The PDK used here is ASAP7 with modified .lib files: the timing, capacitance and power values were changed, while the .lef, .gds and wire RC files are unchanged. All results below are for the modified .lib, and differ from what the original PDK gives.

$ cat src/rtl/ad7864_multich_serializer.sv
// Reads NUM_CH words from the AD7864 parallel bus on each conversion-done edge and
// forwards them to the DSP McBSP as a single framed serial burst.
module ad7864_multich_serializer #(
   parameter int NUM_CH    = 4,
   parameter int DATA_W    = 12,
   parameter int PAD_W     = 16,
   parameter int SIGN_EXT  = 0,
   parameter int MSB_FIRST = 1,
   parameter int RD_LOW    = 2,
   parameter int RD_HIGH   = 2,
   parameter int SCLK_DIV  = 2
) (
   input  logic              clkin,
   input  logic              rst_bar,
   input  logic              db_rdy,
   input  logic [DATA_W-1:0] db,
   input  logic              clr_ovr,
   output logic              cs_bar,
   output logic              rd_bar,
   output logic              sclk,
   output logic              fsync,
   output logic              sdata,
   output logic              busy,
   output logic              overrun
);

   localparam int TOT     = NUM_CH * PAD_W;
   localparam int CH_W    = (NUM_CH > 1) ? $clog2(NUM_CH) : 1;
   localparam int BIT_W   = (TOT > 1) ? $clog2(TOT) : 1;
   localparam int CNT_MAX = (RD_LOW > RD_HIGH)
                            ? ((RD_LOW > 2*SCLK_DIV) ? RD_LOW : 2*SCLK_DIV)
                            : ((RD_HIGH > 2*SCLK_DIV) ? RD_HIGH : 2*SCLK_DIV);
   localparam int CNT_W   = $clog2(CNT_MAX + 1);

   localparam logic [CNT_W-1:0] LOW_END  = CNT_W'(RD_LOW - 1);
   localparam logic [CNT_W-1:0] HIGH_END = CNT_W'(RD_HIGH - 1);
   localparam logic [CNT_W-1:0] HALF_END = CNT_W'(SCLK_DIV - 1);
   localparam logic [CNT_W-1:0] PER_END  = CNT_W'(2*SCLK_DIV - 1);
   localparam logic [CH_W-1:0]  LAST_CH  = CH_W'(NUM_CH - 1);
   localparam logic [BIT_W-1:0] LAST_BIT = BIT_W'(TOT - 1);

   typedef enum logic [1:0] {IDLE, READ, SYNC, SHIFT} state_t;

   state_t             state;
   logic               db_rdy_q;
   logic               rd_high;
   logic [CH_W-1:0]    ch;
   logic [CNT_W-1:0]   cnt;
   logic [BIT_W-1:0]   bit_cnt;
   logic [PAD_W-1:0]   slot_buf [NUM_CH];
   logic [TOT-1:0]     shreg;
   logic [TOT-1:0]     flat;
   logic               rdy_edge;

   assign rdy_edge = db_rdy & ~db_rdy_q;

   function automatic logic [PAD_W-1:0] pad_word(input logic [DATA_W-1:0] d);
      logic [PAD_W-1:0] r;
      r = (SIGN_EXT != 0) ? {PAD_W{d[DATA_W-1]}} : '0;
      r[DATA_W-1:0] = d;
      return r;
   endfunction

   function automatic logic head_bit(input logic [TOT-1:0] v);
      return (MSB_FIRST != 0) ? v[TOT-1] : v[0];
   endfunction

   function automatic logic [TOT-1:0] advance(input logic [TOT-1:0] v);
      return (MSB_FIRST != 0) ? (v << 1) : (v >> 1);
   endfunction

   // Frame image laid out so that the first bit to send always sits at the shift-out end.
   always_comb begin
      flat = '0;
      for (int i = 0; i < NUM_CH; i++) begin
         if (MSB_FIRST != 0) flat[(NUM_CH-1-i)*PAD_W +: PAD_W] = slot_buf[i];
         else                flat[i*PAD_W +: PAD_W]            = slot_buf[i];
      end
   end

   always_ff @(posedge clkin or negedge rst_bar) begin
      if (!rst_bar) begin
         state    <= IDLE;
         db_rdy_q <= 1'b1;
         rd_high  <= 1'b0;
         ch       <= '0;
         cnt      <= '0;
         bit_cnt  <= '0;
         shreg    <= '0;
         cs_bar   <= 1'b1;
         rd_bar   <= 1'b1;
         sclk     <= 1'b0;
         fsync    <= 1'b0;
         sdata    <= 1'b0;
         busy     <= 1'b0;
         overrun  <= 1'b0;
         for (int i = 0; i < NUM_CH; i++) slot_buf[i] <= '0;
      end else begin
         db_rdy_q <= db_rdy;
         if (rdy_edge && busy) overrun <= 1'b1;
         else if (clr_ovr)     overrun <= 1'b0;

         case (state)
            IDLE: begin
               if (rdy_edge) begin
                  cs_bar  <= 1'b0;
                  rd_bar  <= 1'b0;
                  busy    <= 1'b1;
                  ch      <= '0;
                  cnt     <= '0;
                  rd_high <= 1'b0;
                  state   <= READ;
               end
            end
            READ: begin
               if (!rd_high) begin
                  if (cnt == LOW_END) begin
                     slot_buf[ch] <= pad_word(db);
                     rd_bar       <= 1'b1;
                     cnt          <= '0;
                     // Last channel skips the trailing high phase and releases the bus.
                     if (ch == LAST_CH) begin
                        cs_bar <= 1'b1;
                        fsync  <= 1'b1;
                        sclk   <= 1'b0;
                        state  <= SYNC;
                     end else begin
                        rd_high <= 1'b1;
                     end
                  end else begin
                     cnt <= cnt + 1'b1;
                  end
               end else begin
                  if (cnt == HIGH_END) begin
                     rd_bar  <= 1'b0;
                     rd_high <= 1'b0;
                     ch      <= ch + 1'b1;
                     cnt     <= '0;
                  end else begin
                     cnt <= cnt + 1'b1;
                  end
               end
            end
            SYNC: begin
               if (cnt == PER_END) begin
                  fsync   <= 1'b0;
                  sclk    <= 1'b0;
                  sdata   <= head_bit(flat);
                  shreg   <= advance(flat);
                  bit_cnt <= '0;
                  cnt     <= '0;
                  state   <= SHIFT;
               end else begin
                  if (cnt == HALF_END) sclk <= 1'b1;
                  cnt <= cnt + 1'b1;
               end
            end
            SHIFT: begin
               if (cnt == PER_END) begin
                  sclk <= 1'b0;
                  cnt  <= '0;
                  if (bit_cnt == LAST_BIT) begin
                     sdata <= 1'b0;
                     busy  <= 1'b0;
                     ch    <= '0;
                     state <= IDLE;
                  end else begin
                     sdata   <= head_bit(shreg);
                     shreg   <= advance(shreg);
                     bit_cnt <= bit_cnt + 1'b1;
                  end
               end else begin
                  if (cnt == HALF_END) sclk <= 1'b1;
                  cnt <= cnt + 1'b1;
               end
            end
            default: state <= IDLE;
         endcase
      end
   end

endmodule

$ cat config.mk
export PLATFORM = asap7
export DESIGN_NAME = ad7864_multich_serializer
export DESIGN_NICKNAME = d
export VERILOG_FILES = /design/src/rtl/ad7864_multich_serializer.sv
export SDC_FILE = /design/constraint.sdc
export NUM_CORES = 1
export LEC_CHECK = 0
export BC_NLDM_LIB_FILES = /design/modified/asap7sc7p5t_AO_RVT_FF_nldm_211120.lib /design/modified/asap7sc7p5t_INVBUF_RVT_FF_nldm_220122.lib /design/modified/asap7sc7p5t_OA_RVT_FF_nldm_211120.lib /design/modified/asap7sc7p5t_SIMPLE_RVT_FF_nldm_211120.lib /design/modified/asap7sc7p5t_SEQ_RVT_FF_nldm_220123.lib
export CORE_MARGIN = 1
export CORE_UTILIZATION = 65
export CORNER = BC
export CTS_BUF_LIST = BUFx4_ASAP7_75t_R
export DETAILED_ROUTE_END_ITERATION = 10
export DONT_BUFFER_PORTS = 1
export PLACE_DENSITY = 0.91
export SKIP_CTS_REPAIR_TIMING = 1
export SYNTH_ARGS = -nofsm -noshare
export SYNTH_HDL_FRONTEND = slang
export SYNTH_SLANG_ARGS = --single-unit
export TNS_END_PERCENT = 30
$ cat constraint.sdc
# times in ps, capacitances in fF
create_clock -name clkin -period 270 [get_ports clkin]
set_clock_uncertainty 5 [all_clocks]
set_input_delay 27 -clock clkin [delete_from_list [all_inputs] [get_ports clkin]]
set_output_delay 27 -clock clkin [all_outputs]
set_load 1 [all_outputs]
$ cat asap7_excerpts/config.mk
# From asap7/config.mk (excerpt)
# The design's config.mk overrides what is set with ?=.
export DONT_USE_CELLS          = *x1p*_ASAP7* *xp*_ASAP7*
export DONT_USE_CELLS          += SDF* ICG*
export MIN_ROUTING_LAYER       ?= M2
export MIN_CLK_ROUTING_LAYER   ?= M4
export MAX_ROUTING_LAYER       ?= M7
$ cat asap7_excerpts/tech.lef
# From asap7/lef/asap7_tech_1x_201209.lef (excerpt)
LAYER M2
  TYPE ROUTING ;
  DIRECTION HORIZONTAL ;
  WIDTH 0.018 ;
  PITCH 0.045 0.036 ;
END M2
LAYER M3
  TYPE ROUTING ;
  DIRECTION VERTICAL ;
  PITCH 0.036 ;
  WIDTH 0.018 ;
END M3
LAYER M4
  TYPE ROUTING ;
  DIRECTION HORIZONTAL ;
  PITCH 0.048 ;
  WIDTH 0.024 ;
END M4
LAYER M5
  TYPE ROUTING ;
  DIRECTION VERTICAL ;
  PITCH 0.048 ;
  WIDTH 0.024 ;
END M5
LAYER M6
  TYPE ROUTING ;
  DIRECTION HORIZONTAL ;
  PITCH 0.064 ;
  WIDTH 0.032 ;
END M6
LAYER M7
  TYPE ROUTING ;
  DIRECTION VERTICAL ;
  PITCH 0.064 ;
  WIDTH 0.032 ;
  TYPE ROUTING ;
  DIRECTION VERTICAL ;
END M7
# From asap7/lef/asap7sc7p5t_28_R_1x_220121a.lef (excerpt)
SITE asap7sc7p5t
  CLASS CORE ;
  SIZE 0.054 BY 0.270 ;
END asap7sc7p5t
$ cat asap7_excerpts/setRC.tcl
# From asap7/setRC.tcl (excerpt)
# kohm/um and fF/um, for estimates until the routed wires are extracted.
set_layer_rc -layer M2 -resistance 4.62311E-02 -capacitance 1.84542E-01
set_layer_rc -layer M3 -resistance 3.63251E-02 -capacitance 1.53955E-01
set_layer_rc -layer M4 -resistance 2.03083E-02 -capacitance 1.89434E-01
set_layer_rc -layer M5 -resistance 1.93005E-02 -capacitance 1.71593E-01
set_layer_rc -layer M6 -resistance 1.18619E-02 -capacitance 1.76146E-01
set_layer_rc -layer M7 -resistance 1.25311E-02 -capacitance 1.47030E-01
set_wire_rc -signal -resistance 3.23151E-02 -capacitance 1.73323E-01
set_wire_rc -clock -resistance 5.13971E-02 -capacitance 1.44549E-01
$ cat asap7_excerpts/modified/cells.lib
/* modified .lib (not the original values) */
/* An excerpt, not the whole library; the values are the modified ones that the flow read. It holds,
   for a selection of cell families, the type with the most total area after synthesis of run 1.
   Some cells of the worst setup path after synthesis of run 1 are included. Delay tables are given
   for some arcs of that path, cut to the rows and columns near its slews and loads. Of an arc's
   conditions, only those that set its delay on the path are kept. Further tables are examples, with
   their first few index points only. All files have the units and conditions of the first.
   Everything else is left out. */
/* /design/modified/asap7sc7p5t_AO_RVT_FF_nldm_211120.lib (modified) */
library (asap7sc7p5t_AO_RVT_FF_nldm_211120) {
  delay_model : table_lookup;
  capacitive_load_unit (1,ff);
  leakage_power_unit : "1pW";
  time_unit : "1ps";
  voltage_unit : "1V";
  nom_voltage : 0.77;
  lu_table_template (delay_template_7x7_x1) {
    variable_1 : input_net_transition;
    variable_2 : total_output_net_capacitance;
  }
  power_lut_template (power_template_7x7_x1) {
    variable_1 : input_transition_time;
    variable_2 : total_output_net_capacitance;
  }
  cell (AO21x1_ASAP7_75t_R) {
    area : 0.08748;
    leakage_power () {
      value : 38.5471;
    }
    pin (Y) {
      direction : output;
      function : "(A1 * A2) + (B)";
      max_capacitance : 46.08;
      timing () {
        related_pin : "A1";
        timing_sense : positive_unate;
        timing_type : combinational;
        cell_rise (delay_template_7x7_x1) {
          index_1 ("5, 10");
          index_2 ("0.72, 1.44, 2.88");
          values ( \
            "6.39886, 7.57931, 9.69368", \
            "6.85448, 8.03686, 10.1484" \
          );
        }
      }
      internal_power () {
        related_pin : "B";
        when : "(!A1 * !A2)";
        rise_power (power_template_7x7_x1) {
          index_1 ("5, 10");
          index_2 ("0.72, 1.44");
          values ( \
            "0.0871941, 0.0912961", \
            "0.0830074, 0.0863828" \
          );
        }
      }
    }
    pin (A1) {
      direction : input;
      capacitance : 0.719209;
    }
    pin (A2) {
      direction : input;
      capacitance : 0.735641;
    }
    pin (B) {
      direction : input;
      capacitance : 0.735977;
    }
  }
}
/* /design/modified/asap7sc7p5t_INVBUF_RVT_FF_nldm_220122.lib (modified) */
library (asap7sc7p5t_INVBUF_RVT_FF_nldm_211120) {
  lu_table_template (delay_template_7x7_x1) {
    variable_1 : input_net_transition;
    variable_2 : total_output_net_capacitance;
  }
  cell (BUFx2_ASAP7_75t_R) {
    area : 0.0729;
    leakage_power () {
      value : 54.7965;
    }
    pin (Y) {
      direction : output;
      function : "A";
      max_capacitance : 92.16;
    }
    pin (A) {
      direction : input;
      capacitance : 0.582812;
    }
  }
  cell (BUFx6f_ASAP7_75t_R) {
    area : 0.1458;
    pin (Y) {
      direction : output;
      function : "A";
      max_capacitance : 184.32;
      timing () {
        related_pin : "A";
        timing_sense : positive_unate;
        timing_type : combinational;
        cell_fall (delay_template_7x7_x1) {
          index_1 ("10, 20, 40");
          index_2 ("5.76, 11.52");
          values ( \
            "12.4368, 14.7284", \
            "15.0103, 17.2599", \
            "18.7497, 21.1036" \
          );
        }
      }
    }
    pin (A) {
      direction : input;
      capacitance : 1.34649;
    }
  }
  cell (INVx1_ASAP7_75t_R) {
    area : 0.04374;
    leakage_power () {
      value : 19.2436;
    }
    pin (Y) {
      direction : output;
      function : "!A";
      max_capacitance : 46.08;
      timing () {
        related_pin : "A";
        timing_sense : negative_unate;
        timing_type : combinational;
        cell_rise (delay_template_7x7_x1) {
          index_1 ("5, 10");
          index_2 ("0.72, 1.44, 2.88");
          values ( \
            "2.93439, 4.05016, 6.235", \
            "3.76945, 5.00027, 7.17527" \
          );
        }
      }
    }
    pin (A) {
      direction : input;
      capacitance : 0.834134;
    }
  }
}
/* /design/modified/asap7sc7p5t_OA_RVT_FF_nldm_211120.lib (modified) */
library (asap7sc7p5t_OA_RVT_FF_nldm_211120) {
  lu_table_template (delay_template_7x7_x1) {
    variable_1 : input_net_transition;
    variable_2 : total_output_net_capacitance;
  }
  power_lut_template (power_template_7x7_x1) {
    variable_1 : input_transition_time;
    variable_2 : total_output_net_capacitance;
  }
  cell (OA21x2_ASAP7_75t_R) {
    area : 0.10206;
    leakage_power () {
      value : 63.9322;
    }
    pin (Y) {
      direction : output;
      function : "(A1 * B) + (A2 * B)";
      max_capacitance : 92.16;
      internal_power () {
        related_pin : "B";
        when : "(!A1 * A2)";
        rise_power (power_template_7x7_x1) {
          index_1 ("5, 10, 20");
          index_2 ("1.44, 2.88");
          values ( \
            "0.24321, 0.254465", \
            "0.236601, 0.24711", \
            "0.231274, 0.238794" \
          );
        }
      }
    }
    pin (A1) {
      direction : input;
      capacitance : 0.717294;
    }
    pin (A2) {
      direction : input;
      capacitance : 0.752248;
    }
    pin (B) {
      direction : input;
      capacitance : 0.738132;
    }
  }
  cell (OAI22x1_ASAP7_75t_R) {
    area : 0.1458;
    pin (Y) {
      direction : output;
      function : "(!A1 * !A2) + (!B1 * !B2)";
      max_capacitance : 46.08;
      timing () {
        related_pin : "A2";
        timing_sense : negative_unate;
        timing_type : combinational;
        when : "(!A1 * B1 * !B2)";
        cell_rise (delay_template_7x7_x1) {
          index_1 ("5, 10");
          index_2 ("0.72, 1.44");
          values ( \
            "4.49827, 5.72786", \
            "5.41089, 6.61313" \
          );
        }
      }
    }
    pin (A1) {
      direction : input;
      capacitance : 1.38926;
    }
    pin (A2) {
      direction : input;
      capacitance : 1.54882;
    }
    pin (B1) {
      direction : input;
      capacitance : 1.28109;
    }
    pin (B2) {
      direction : input;
      capacitance : 1.44914;
    }
  }
}
/* /design/modified/asap7sc7p5t_SIMPLE_RVT_FF_nldm_211120.lib (modified) */
library (asap7sc7p5t_SIMPLE_RVT_FF_nldm_250407) {
  lu_table_template (delay_template_7x7) {
    variable_1 : input_net_transition;
    variable_2 : total_output_net_capacitance;
  }
  cell (AND2x4_ASAP7_75t_R) {
    area : 0.1458;
    pin (Y) {
      direction : output;
      function : "(A * B)";
      max_capacitance : 184.32;
      timing () {
        related_pin : "B";
        timing_sense : positive_unate;
        timing_type : combinational;
        cell_fall (delay_template_7x7) {
          index_1 ("5, 10, 20");
          index_2 ("2.88, 5.76, 11.52");
          values ( \
            "10.7278, 12.5045, 15.5428", \
            "12.0473, 13.821, 16.8644", \
            "14.5482, 16.3218, 19.379" \
          );
        }
      }
    }
    pin (A) {
      direction : input;
      capacitance : 1.10572;
    }
    pin (B) {
      direction : input;
      capacitance : 1.06555;
    }
  }
  cell (AND3x1_ASAP7_75t_R) {
    area : 0.08748;
    cell_leakage_power : 61.903;
    leakage_power () {
      value : 61.903;
    }
    pin (Y) {
      direction : output;
      function : "(A * B * C)";
      max_capacitance : 46.08;
    }
    pin (A) {
      direction : input;
      capacitance : 0.640256;
    }
    pin (B) {
      direction : input;
      capacitance : 0.600198;
    }
    pin (C) {
      direction : input;
      capacitance : 0.632509;
    }
  }
  cell (NAND2x1_ASAP7_75t_R) {
    area : 0.08748;
    cell_leakage_power : 68.6414;
    leakage_power () {
      value : 68.6414;
    }
    pin (Y) {
      direction : output;
      function : "(!A) + (!B)";
      max_capacitance : 46.08;
      timing () {
        related_pin : "A";
        timing_sense : negative_unate;
        timing_type : combinational;
        cell_rise (delay_template_7x7) {
          index_1 ("5, 10, 20");
          index_2 ("0.72, 1.44");
          values ( \
            "6.20395, 7.80576", \
            "7.51518, 9.12656", \
            "9.83544, 11.7527" \
          );
        }
      }
    }
    pin (A) {
      direction : input;
      capacitance : 1.25162;
    }
    pin (B) {
      direction : input;
      capacitance : 1.25344;
    }
  }
  cell (NOR2x1_ASAP7_75t_R) {
    area : 0.08748;
    cell_leakage_power : 26.6063;
    leakage_power () {
      value : 26.6063;
    }
    pin (Y) {
      direction : output;
      function : "(!A * !B)";
      max_capacitance : 46.08;
      timing () {
        related_pin : "A";
        timing_sense : negative_unate;
        timing_type : combinational;
        cell_rise (delay_template_7x7) {
          index_1 ("5, 10, 20");
          index_2 ("0.72, 1.44");
          values ( \
            "6.52121, 8.33682", \
            "7.69256, 9.56612", \
            "9.20163, 11.4354" \
          );
        }
      }
    }
    pin (A) {
      direction : input;
      capacitance : 1.37269;
    }
    pin (B) {
      direction : input;
      capacitance : 1.39128;
    }
  }
  cell (OR4x1_ASAP7_75t_R) {
    area : 0.10206;
    cell_leakage_power : 38.2425;
    leakage_power () {
      value : 38.2425;
    }
    pin (Y) {
      direction : output;
      function : "(A) + (B) + (C) + (D)";
      max_capacitance : 46.08;
    }
    pin (A) {
      direction : input;
      capacitance : 0.637222;
    }
    pin (B) {
      direction : input;
      capacitance : 0.595236;
    }
    pin (C) {
      direction : input;
      capacitance : 0.593964;
    }
    pin (D) {
      direction : input;
      capacitance : 0.61153;
    }
  }
  cell (OR4x2_ASAP7_75t_R) {
    area : 0.11664;
    pin (Y) {
      direction : output;
      function : "(A) + (B) + (C) + (D)";
      max_capacitance : 92.16;
      timing () {
        related_pin : "B";
        timing_sense : positive_unate;
        timing_type : combinational;
        cell_fall (delay_template_7x7) {
          index_1 ("20, 40");
          index_2 ("2.88, 5.76");
          values ( \
            "30.7815, 35.2396", \
            "34.5607, 39.0074" \
          );
        }
      }
    }
    pin (A) {
      direction : input;
      capacitance : 0.637244;
    }
    pin (B) {
      direction : input;
      capacitance : 0.595551;
    }
    pin (C) {
      direction : input;
      capacitance : 0.593333;
    }
    pin (D) {
      direction : input;
      capacitance : 0.610824;
    }
  }
  cell (TIEHIx1_ASAP7_75t_R) {
    area : 0.04374;
    cell_leakage_power : 0.743768;
    leakage_power () {
      value : 0.743768;
    }
    pin (H) {
      direction : output;
      function : "1";
    }
  }
}
/* /design/modified/asap7sc7p5t_SEQ_RVT_FF_nldm_220123.lib (modified) */
library (asap7sc7p5t_SEQ_RVT_FF_nldm_220123) {
  lu_table_template (delay_template_7x7) {
    variable_1 : input_net_transition;
    variable_2 : total_output_net_capacitance;
  }
  power_lut_template (passive_power_template_7x1) {
    variable_1 : input_transition_time;
  }
  cell (DFFASRHQNx1_ASAP7_75t_R) {
    area : 0.37908;
    leakage_power () {
      value : 112.496;
    }
    pin (QN) {
      direction : output;
      function : "IQN";
      max_capacitance : 46.08;
      timing () {
        related_pin : "CLK";
        timing_sense : non_unate;
        timing_type : rising_edge;
        cell_fall (delay_template_7x7) {
          index_1 ("5, 10, 20");
          index_2 ("1.44, 2.88, 5.76, 11.52");
          values ( \
            "24.6688, 28.5215, 34.3978, 43.8747", \
            "25.6065, 29.4596, 35.3342, 44.8107", \
            "27.3121, 31.1705, 37.0453, 46.5201" \
          );
        }
      }
    }
    pin (CLK) {
      direction : input;
      capacitance : 0.593719;
      internal_power () {
        when : "(!D * !RESETN * !SETN * !QN)";
        rise_power (passive_power_template_7x1) {
          index_1 ("5, 10");
          values ( \
            "0.331155, 0.326363" \
          );
        }
      }
    }
    pin (D) {
      direction : input;
      capacitance : 0.735646;
    }
    pin (RESETN) {
      direction : input;
      capacitance : 0.947433;
    }
    pin (SETN) {
      direction : input;
      capacitance : 1.37406;
    }
    ff (IQN,IQNN) {
      clear : "!SETN";
      clocked_on : "CLK";
      next_state : "!D";
      preset : "!RESETN";
    }
  }
}
The following results are with the modified .lib, not the original.
== The excerpt's cells in the synthesized netlist of run 1 ==
{| class="wikitable"
|+ Cells by type
! cell !! count !! area (µm²)
|-
| DFFASRHQNx1 || 133 || 50.418
|-
| OA21x2 || 75 || 7.654
|-
| AO21x1 || 79 || 6.911
|-
| AND3x1 || 78 || 6.823
|-
| BUFx2 || 43 || 3.135
|-
| NAND2x1 || 31 || 2.712
|-
| OAI22x1 || 17 || 2.479
|-
| INVx1 || 41 || 1.793
|-
| OR4x1 || 5 || 0.510
|-
| NOR2x1 || 5 || 0.437
|-
| AND2x4 || 1 || 0.146
|-
| BUFx6f || 1 || 0.146
|-
| OR4x2 || 1 || 0.117
|-
| TIEHIx1 || 1 || 0.044
|-
| other types (16) || 101 || 11.664
|-
| total || 612 || 94.989
|}

== Worst setup path after synthesis of run 1, arc by arc ==
OpenSTA, ideal clock, no wires.

* Path type: register to register
* Launch clock arrival: 0.0 ps

{| class="wikitable"
|+ Arcs
! cell !! arc !! edges !! slew at the input (ps) !! fanout !! load (fF) !! arc delay (ps)
|-
| DFFASRHQNx1 || CLK -> QN || rise -> fall || 0.0 || 5 || 4.71 || 31.3
|-
| OR4x2 || B -> Y || fall -> fall || 21.7 || 6 || 5.19 || 34.7
|-
| OR4x1 || D -> Y || fall -> fall || 18.6 || 1 || 1.34 || 25.6
|-
| BUFx6f || A -> Y || fall -> fall || 11.2 || 10 || 8.18 || 13.7
|-
| AND2x4 || B -> Y || fall -> fall || 8.6 || 1 || 2.62 || 11.5
|-
| BUFx12f || A -> Y || fall -> fall || 5.5 || 6 || 10.36 || 11.4
|-
| BUFx12f || A -> Y || fall -> fall || 7.3 || 10 || 15.00 || 13.0
|-
| OAI22x1 || A2 -> Y || fall -> rise || 9.2 || 1 || 0.74 || 5.3
|}

* Arrival time: 146.5 ps
* Data required time: 255.9 ps
* Setup slack: 109.4 ps

The following results are with the modified .lib, not the original.
==> flow_summary_export.csv, run 1 <==
group,metric,value,unit
global_routing,grt_usage,0.1118,
pwr,p_leak,29.06,nW
synth,synth_area_per_cell,0.1552,sq um
synth,ys_seq_area_frac,0.5308,
timing,max_freq,4891,MHz
cts,clk_path_buf_depth,2,
worst_setup_path,path_class,"reg -> reg",
synth,synth_seq_cells,133,
detailed_routing,routed_wl,1867,um
worst_setup_path,path_cells,"OR4x2 -> OR4x1 -> BUFx3 -> AND2x4 -> OAI22x1",
placed_design,placed_area,100.0,sq um
detailed_routing,first_pass_iters,4,
synth,synth_top_cells_by_area,"DFFASRHQNx1 53%, OA21x2 8.1%, AO21x1 7.3%",
timing,rsz0062_at_grt,"false",
detailed_routing,avgRoutedWirePerCell,2.122,um
worst_hold_path,hold_class,"in -> async",
layout,design_area,107.1,sq um
pwr,power_density,33330,mW/mm^2
placed_design,pre_cts_slack,71.52,ps
timing,slew_viol_final,0,
layout,layout_common_cells,"133 x DFFASRHQNx1, 133 x TIEHIx1, 79 x AO21x1",
layout,fin_nets,795,
worst_setup_path,cp_slowest_cell,"OR4x2",
synth,yosysTopAreaCell,"DFFASRHQNx1",
die,fp.dieW,14.09,um
worst_setup_path,critical-path-top-delay-family,"simple AND/OR/NAND/NOR gates",
cts,numCtsBuffers,17,
global_routing,gr-total-overflow,0,
outcome,status,"complete, but fails checks",
placed_design,gp_congestion,0.5489,
placed_design,port_buffers,0,
cts,h-tree-depth,4,
worst_setup_path,max_stage_delay,36,ps
outcome,violations,"hold timing",
pwr,vdd_drop_max,9.827,mV
detailed_routing,drt_iter0_markers,220,
worst_setup_path,endpoint,"shreg[16]",
layout,utilization,0.7487,
worst_setup_path,setup.worst_path.start_class,"flip-flop",
detailed_routing,routed_via_density,7.617,
die,rows,44,
layout,n_antenna_cell,0,
timing,fin_hold_ws,-0.1541,ps
job,maxCapViolCount,0,
layout,drive_gt1_frac,0.2412,
die,dieHeight,14.09,um
timing,finalCritPeriodShare,0.7572,
cts,root_buffer,"BUFx4",
synth,ys_types,30,
layout,fillers,596,
timing,fin_crit,204.4,ps
synth,yosys.area.top_type_share,0.5308,
worst_setup_path,rr_startpoint,"bit_cnt[1]",
detailed_routing,ant_nets,0,
die,pin_count,23,
cts,path_clk_slew,16,ps
pwr,finalPower,3.570,mW
worst_setup_path,path_buf_inv,1,
cts,clk_latency,45,ps
timing,tns,0,ps
layout,syn_to_final_growth,12.76,%
worst_setup_path,cp-end-kind,"flip-flop",
timing,hold_viol,2,
timing,setup_violations,0,
global_routing,grt_first_pass_wirelength,2822,um
worst_setup_path,cp-startpoint,"bit_cnt[1]",
synth,ys_warn_count,1,
timing,slew_headroom,0.3715,
placed_design,dp_hpwl,1116,um
detailed_routing,num_vias,6703,
global_routing,grt_max_degree,134,
synth,syn_inst,612,
die,core_area,143.1,sq um
timing,tightest_slew,201.1,ps
cts,cts_tree,"done",
global_routing,grt_pass1_vias,5678,
timing,timing.final.ws_setup,65.56,ps
worst_setup_path,reg2reg_depth,5,
cts,cts.sinks,133,
worst_setup_path,r2r-end,"shreg[16]",
worst_setup_path,reg2reg_setup_slack,66,ps
worst_setup_path,path_depth,5,
worst_setup_path,crit_fanout,54,
die,dieArea,198.5,sq um
worst_setup_path,arrival,235,ps
die,initial_core_util,0.6640,
worst_setup_path,required,300,ps
synth,syn_area,94.99,sq um
detailed_routing,drcViolationCount,0,
[area by class of cell]
type | count | area (sq um) | area share
tie cells | 133 | 5.817 | 0.05432
well taps | 88 | 2.566 | 0.02396
repair buffers | 70 | 5.555 | 0.05186
inverters | 41 | 1.793 | 0.01674
clock inverters | 13 | 0.7873 | 0.007351
multi-input cells | 383 | 38.23 | 0.3569
clock buffers | 19 | 1.939 | 0.01811
flip-flops and latches | 133 | 50.42 | 0.4707
[per-stage QoR]
step	hold slack [ps]	std cells
after global placement	16.24	790
after global routing	3.117	880
final	-0.1541	880
after CTS	-34.09	822
after floorplan	6.267	744
after detailed placement	16.26	790
[registers in the layout, summed over array words and instances, names as in the netlist]
register  count
sdata         1
flat         48
cnt           3
overrun       1
rd_bar        1
sclk          1
rd_high       1
bit_cnt       6
db_rdy_q      1
busy          1
state         2
fsync         1
ch            2
shreg        63
cs_bar        1
[worst min path at each step]
stage          cells after the start     from       end  slack [ps]
5_1_grt                            4   db[10]  flat[42]           3
2_1_floorplan                      0  rst_bar    cs_bar           6
3_5_place_dp                       0   db_rdy  db_rdy_q          16
4_1_cts                            0  rst_bar  flat[54]         -34
3_3_place_gp                       0   db_rdy  db_rdy_q          16
6_report                           2  rst_bar  shreg[6]        -0.2
[report_power, final]
part,internal [mW],switching [mW],leakage [nW]
Combinational,0.715,0.840,18.9
Sequential,1.18,0.334,9.01
Clock,0.201,0.300,1.18
[kinds of logic after synthesis]
kind of cell           after synthesis  share of synthesized area
other                                1                  0.0004605
AO/OA/AOI/OAI                      240                     0.2658
AND/OR/NAND/NOR                    143                     0.1366
flip-flops                         133                     0.5308
buffers and inverters               95                    0.06631
[Yosys cell counts, drive strengths merged]
| cell type | n |
|---|---|
| DFFASRHQN | 133 |
| AO21 | 79 |
| AND3 | 78 |
| OA21 | 75 |
| BUF | 54 |
| AOI21 | 51 |
| INV | 41 |
| NAND2 | 33 |
| OAI22 | 17 |
| OA211 | 6 |
| OR4 | 6 |
| AND2 | 5 |
| NOR2 | 5 |
| OAI21 | 5 |
| OR3 | 5 |
| AND4 | 4 |
| AOI22 | 4 |
| OR2 | 4 |
| OR5 | 2 |
| AO221 | 1 |
| AO22 | 1 |
| AO32 | 1 |
| NAND3 | 1 |
| TIEHI | 1 |
[layer usage]
layer / vias to the layer above / share of wire / track usage / wire length (um)
M7: - / 0 / 0 / 0
M2: 3661 / 0.30 / 0.2509 / 564
M1: 2334 / - / - / -
M3: 662 / 0.53 / 0.2325 / 998
M5: 0 / 0.016 / 0.02365 / 30
M4: 46 / 0.15 / 0.04108 / 274
M6: 0 / 0 / 0 / 0
No activity file was read; power rests on OpenSTA's default activity.
==> run 2: changes to the inputs <==
Settings changed: ABC_AREA from default to 1, CORE_UTILIZATION 65 to 59, PLACE_DENSITY 0.91 to 0.87.
Clock period 270 ps to 180 ps, I/O delays scaled along.
The following results are with the modified .lib, not the original.
==> run 2 against run 1 <==
Net effect: the flow finishes with violations (hold timing, slew limit); highest routed layer unchanged; flip-flop and latch count unchanged; maximum frequency rose by 15%; final cell count is 7.3% higher; core utilization down 5.8 points; synthesized area grew 1.6%; sequential power down 59%.
==> flow_summary_export.csv, run 2 <==
group,metric,value,unit
cts,clk_path_buf_depth,2,
placed_design,placed_area,102.9,sq um
outcome,violations,"hold timing, slew limit",
layout,design_area,111.7,sq um
worst_setup_path,setup.worst_path.start_class,"flip-flop",
die,core_area,161.7,sq um
pwr,seqPwrFrac,0.417,
synth,ys_seq_area_frac,0.5226,
cts,cts_tree,"done",
pwr,power_density,13390,mW/mm^2
synth,ys_async_sr_fraction,1.000,
worst_setup_path,path_class,"reg -> reg",
timing,max_freq,5623,MHz
detailed_routing,drcViolationCount,0,
layout,fin_nets,853,
worst_setup_path,arrival,209,ps
cts,numCtsBuffers,17,
synth,syn_inst,631,
worst_setup_path,cp-end-kind,"flip-flop",
die,initial_core_util,0.5966,
cts,clk_latency,47,ps
pwr,p_comb_frac,0.064,
timing,fin_hold_ws,-8.959,ps
synth,yosysTopAreaCell,"DFFASRHQNx1",
layout,layout_common_cells,"133 x DFFASRHQNx1, 133 x TIEHIx1, 84 x AO21x1",
cts,h-tree-depth,4,
die,rows,47,
timing,finalCritPeriodShare,0.9880,
global_routing,gr-total-overflow,0,
detailed_routing,first_pass_iters,4,
timing,slew_headroom,-0.06056,
placed_design,dp_hpwl,1122,um
detailed_routing,num_vias,6592,
timing,tightest_slew,339.4,ps
worst_setup_path,crit_fanout,50,
worst_setup_path,reg2reg_setup_slack,2,ps
timing,fin_crit,177.8,ps
detailed_routing,routed_wl,1824,um
pwr,switching_share,0.3560,
layout,largest_register,"shreg",
die,dieHeight,14.79,um
layout,n_antenna_cell,0,
detailed_routing,ant_nets,0,
synth,synthFlopType,"DFFASRHQNx1",
placed_design,port_buffers,0,
placed_design,pre_cts_slack,9.474,ps
die,pin_count,23,
pwr,finalPower,1.495,mW
synth,ys_types,30,
cts,path_clk_slew,16,ps
layout,utilization,0.6906,
worst_setup_path,required,211,ps
synth,syn_area,96.48,sq um
global_routing,grt_first_pass_wirelength,2806,um
timing,tns,0,ps
global_routing,grt_usage,0.1013,
synth,synth_most_common_cell,"DFFASRHQNx1",
timing,setup_violations,0,
die,fp.dieW,14.79,um
synth,synth_common_cells,"133 x DFFASRHQNx1, 84 x AO21x1, 65 x AND3x1, 59 x AOI21x1, 52 x INVx1",
pwr,internal-power,962.9,uW
synth,yosys.area.top_type_share,0.5226,
outcome,status,"complete, but fails checks",
global_routing,grt_pass1_vias,5709,
job,maxCapViolCount,0,
cts,cts.sinks,133,
pwr,p_switching,532.3,uW
pwr,p_leak,38.06,nW
timing,hold_viol,8,
global_routing,grt_max_degree,134,
synth,ys_warn_count,1,
detailed_routing,avgRoutedWirePerCell,1.932,um
pwr,pwr-share-clk,0.520,
layout,fillers,680,
worst_setup_path,reg2reg_depth,7,
detailed_routing,routed_via_density,6.983,
layout,drive_gt1_frac,0.2518,
timing,timing.final.ws_setup,2.156,ps
layout,multi_input_area,39.12,sq um
layout,syn_to_final_growth,15.76,%
die,dieArea,218.7,sq um
layout,seq_area,50.42,sq um
pwr,vdd_drop_max,4.851,mV
timing,slew_viol_final,49,
synth,synth_area_per_cell,0.1529,sq um
placed_design,gp_congestion,0.5598,
synth,synth_seq_cells,133,
timing,rsz0062_at_grt,"false",
synth,synth_top_cells_by_area,"DFFASRHQNx1 52%, AO21x1 7.6%, AOI21x1 7.1%",
detailed_routing,drt_iter0_markers,230,
cts,root_buffer,"BUFx4",
layout,largest_reg_flops,63,
worst_hold_path,hold_class,"in -> async",
[run 2: cell count changes after synthesis, moves of 12 or more]
cell,previous run,this run
OA21x2,75,28
AND2x2,4,50
BUFx2,43,20
NOR2x1,5,28
OAI22x1,17,1
AND3x1,78,65
AO22x1,1,14
NAND2x1,31,43
[run 2: kinds of logic (layout without fill, tap and decap cells)]
kind of cell / Yosys count / in the layout / synth area share
AOI/OAI and AO/OA: 202 / 202 / 0.2196
and+or+nand+nor: 197 / 197 / 0.1859
DFF: 133 / 133 / 0.5226
buffers and inverters: 98 / 185 / 0.07148
other: 1 / 133 / 0.0004534
[run 2: critical path, cell delays in order, from the launching register on]
cell and delay [ps]:
DFFASRHQNx1 32, INVx1 11, AND3x4 19, NAND2x1 9, AO21x2 16, BUFx6f 16, AND2x2 27, AOI21x1 5
[run 2: path summary, 6_finish.rpt]
| path | from | end |
|---|---|---|
| hold reg to reg | shreg[1] | shreg[1] |
| min in group clkin | db[9] | flat[41] |
| setup reg to reg | cnt[0] | shreg[39] |
| hold / removal | rst_bar | shreg[33] |
| setup / recovery | cnt[0] | shreg[39] |
| max in group asynchronous | rst_bar | cs_bar |
[run 2: cell type report]
type	count	area share
clock inverters	12	0.006788
well taps	94	0.02454
clock buffers	20	0.01828
inverters	56	0.02285
repair buffers	97	0.07376
flip-flops and latches	133	0.4514
tie cells	133	0.05209
multi-input cells	399	0.3503
[run 2: stage by stage]
step	std cells	hold slack [ps]
after global placement	832	7.033
after global routing	944	-5.090
final	944	-8.959
after floorplan	763	-2.733
after detailed placement	832	7.102
after CTS	864	-41.83
[run 2: layer usage]
| layer | GRT usage | wire length (um) |
|---|---|---|
| M2 | 0.2375 | 571 |
| M3 | 0.2054 | 977 |
| M4 | 0.02713 | 235 |
| M5 | 0.02863 | 40 |
| M6 | 0 | 0 |
| M7 | 0 | 0 |
[run 2: power by group through the flow]
stage	registers, mW	logic [mW]	clock network [mW]
after detailed placement	0.640	0.0323	0
final	0.623	0.0953	0.777
after global routing	0.622	0.101	0.812
after floorplan	0.640	0.0320	0
after global placement	0.640	0.0322	0
after CTS	0.623	0.0323	0.774
==> run 3: changes to the inputs <==
Settings changed: CORE_UTILIZATION 59 to 45, PLACE_DENSITY 0.87 to 0.72, SLEW_MARGIN from default to 20.
The following results are with the modified .lib, not the original.
==> run 3 against run 2 <==
Net effect: the run now ends clean; largest cell class unchanged; maximum frequency increased by 3.1%; flip-flop and latch count is the same; power grew 3.5%.
==> flow_summary_export.csv, run 3 (synthesis results as in run 2) <==
group,metric,value,unit
timing,hold_viol,0,
placed_design,gp_congestion,0.5562,
detailed_routing,drt_iter0_markers,204,
die,core_area,208.6,sq um
layout,fillers,1004,
timing,timing.final.ws_setup,7.586,ps
global_routing,gr-total-overflow,0,
worst_setup_path,max_stage_delay,34,ps
cts,clk_latency,46,ps
timing,finalCritPeriodShare,0.9579,
die,rows,53,
layout,n_antenna_cell,0,
die,dieHeight,16.64,um
layout,largest_register,"shreg",
job,maxCapViolCount,0,
die,fp.dieW,16.64,um
timing,max_freq,5800,MHz
global_routing,grt_pass1_vias,5628,
placed_design,pre_cts_slack,25.16,ps
layout,fin_nets,839,
timing,slew_headroom,0.1158,
worst_setup_path,critical-path-top-delay-family,"buffers and inverters",
pwr,power_density,13920,mW/mm^2
detailed_routing,ant_nets,0,
detailed_routing,drcViolationCount,0,
layout,final_cells,942,
cts,path_clk_slew,17,ps
global_routing,use_m3,0.1602,
worst_setup_path,crit_fanout,50,
detailed_routing,avgRoutedWirePerCell,1.969,um
detailed_routing,num_vias,6471,
layout,layout_common_cells,"133 x DFFASRHQNx1, 133 x TIEHIx1, 84 x AO21x1",
timing,slew_viol_final,0,
cts,clk_path_buf_depth,2,
global_routing,grt_usage,0.07909,
timing,rsz0062_at_grt,"false",
placed_design,placed_area,103.2,sq um
cts,root_buffer,"BUFx4",
cts,cts_tree,"done",
placed_design,port_buffers,0,
worst_setup_path,setup.worst_path.start_class,"flip-flop",
worst_hold_path,hold_class,"in -> reg",
layout,largest_reg_flops,63,
cts,h-tree-depth,4,
layout,drive_gt1_frac,0.2452,
timing,tns,0,ps
worst_setup_path,required,212,ps
worst_setup_path,cp_slowest_cell,"DFFASRHQNx1",
global_routing,grtUsagem2,0.1811,
timing,fin_crit,172.4,ps
detailed_routing,routed_wl,1855,um
outcome,status,"finished, final reports clean",
detailed_routing,first_pass_iters,4,
global_routing,m4_usage,0.02004,
pwr,p_leak,37.42,nW
worst_setup_path,path_class,"reg -> reg",
global_routing,grt.busiest_layer,"M2",
layout,design_area,111.2,sq um
timing,setup_violations,0,
pwr,vdd_drop_max,6.074,mV
detailed_routing,routed_via_density,6.869,
die,initial_core_util,0.4624,
worst_setup_path,path_buf_inv,3,
placed_design,dp_hpwl,1126,um
global_routing,grt_max_degree,134,
worst_setup_path,path_cells,"BUFx3 -> NOR2x2 -> INVx1 -> BUFx24 -> AO21x1 -> AOI21x1",
die,pin_count,23,
die,dieArea,277.0,sq um
worst_setup_path,arrival,204,ps
global_routing,grt_first_pass_wirelength,2826,um
cts,numCtsBuffers,17,
worst_setup_path,cp-end-kind,"flip-flop",
cts,cts.sinks,133,
layout,utilization,0.5331,
placed_design,place_inst,843,
layout,syn_to_final_growth,15.28,%
timing,tightest_slew,282.9,ps
[run 3: cell count changes in the layout (fill, tap and decap cells not counted), sizes merged]
| cell | change |
|---|---|
| BUF | -14 |
[run 3: worst min-delay path, delay by kind of cell]
family | cells | cell delay [ps]
buffers and inverters | 3 | 34
AOI/OAI and AO/OA | 1 | 9
[run 3: layer usage]
metal | up-vias | part of all wire | routed length [um]
M1 | 2353 | - | -
M2 | 3660 | 0.34 | 639
M3 | 416 | 0.53 | 975
M4 | 42 | 0.11 | 202
M5 | 0 | 0.020 | 37
M6 | 0 | 0 | 0
M7 | - | 0 | 0
[run 3: final timing paths]
path | start | endpoint | slack [ps] | cells past startpoint
max in group asynchronous | rst_bar | flat[35] | 60 | 5
worst max register to register | state[0] | shreg[10] | 8 | 6
min in group asynchronous | rst_bar | rd_bar | 3 | 5
worst min-delay path | db[4] | flat[4] | 3 | 4
worst max-delay path | state[0] | shreg[10] | 8 | 6
worst min register to register | fsync | fsync | 18 | 1
[run 3: cell type report]
class                   instances  area, sq um  share of cell area
well taps                     106        3.091             0.02779
inverters                      56        2.552             0.02294
flip-flops and latches        133        50.42              0.4533
multi-input cells             399        39.12              0.3517
tie cells                     133        5.817             0.05231
repair buffers                 83        7.203             0.06476
clock inverters                12       0.9769            0.008783
clock buffers                  20        2.041             0.01835
[run 3: per-stage QoR]
| step | total power, mW | hold slack, ps |
|---|---|---|
| detailed placement | 0.6717 | 7.092 |
| finish | 1.548 | 2.501 |
| global route | 1.589 | 0.1063 |
| floorplan | 0.6715 | -2.733 |
| CTS | 1.482 | -44.10 |
| global placement | 0.6717 | 7.028 |
[run 3: power breakdown]
part	switching [mW]	internal, mW	total, mW
Clock	0.497	0.325	0.822
Combinational	0.0752	0.0286	0.104
Sequential	0.000531	0.621	0.622
Total	0.573	0.975	1.55
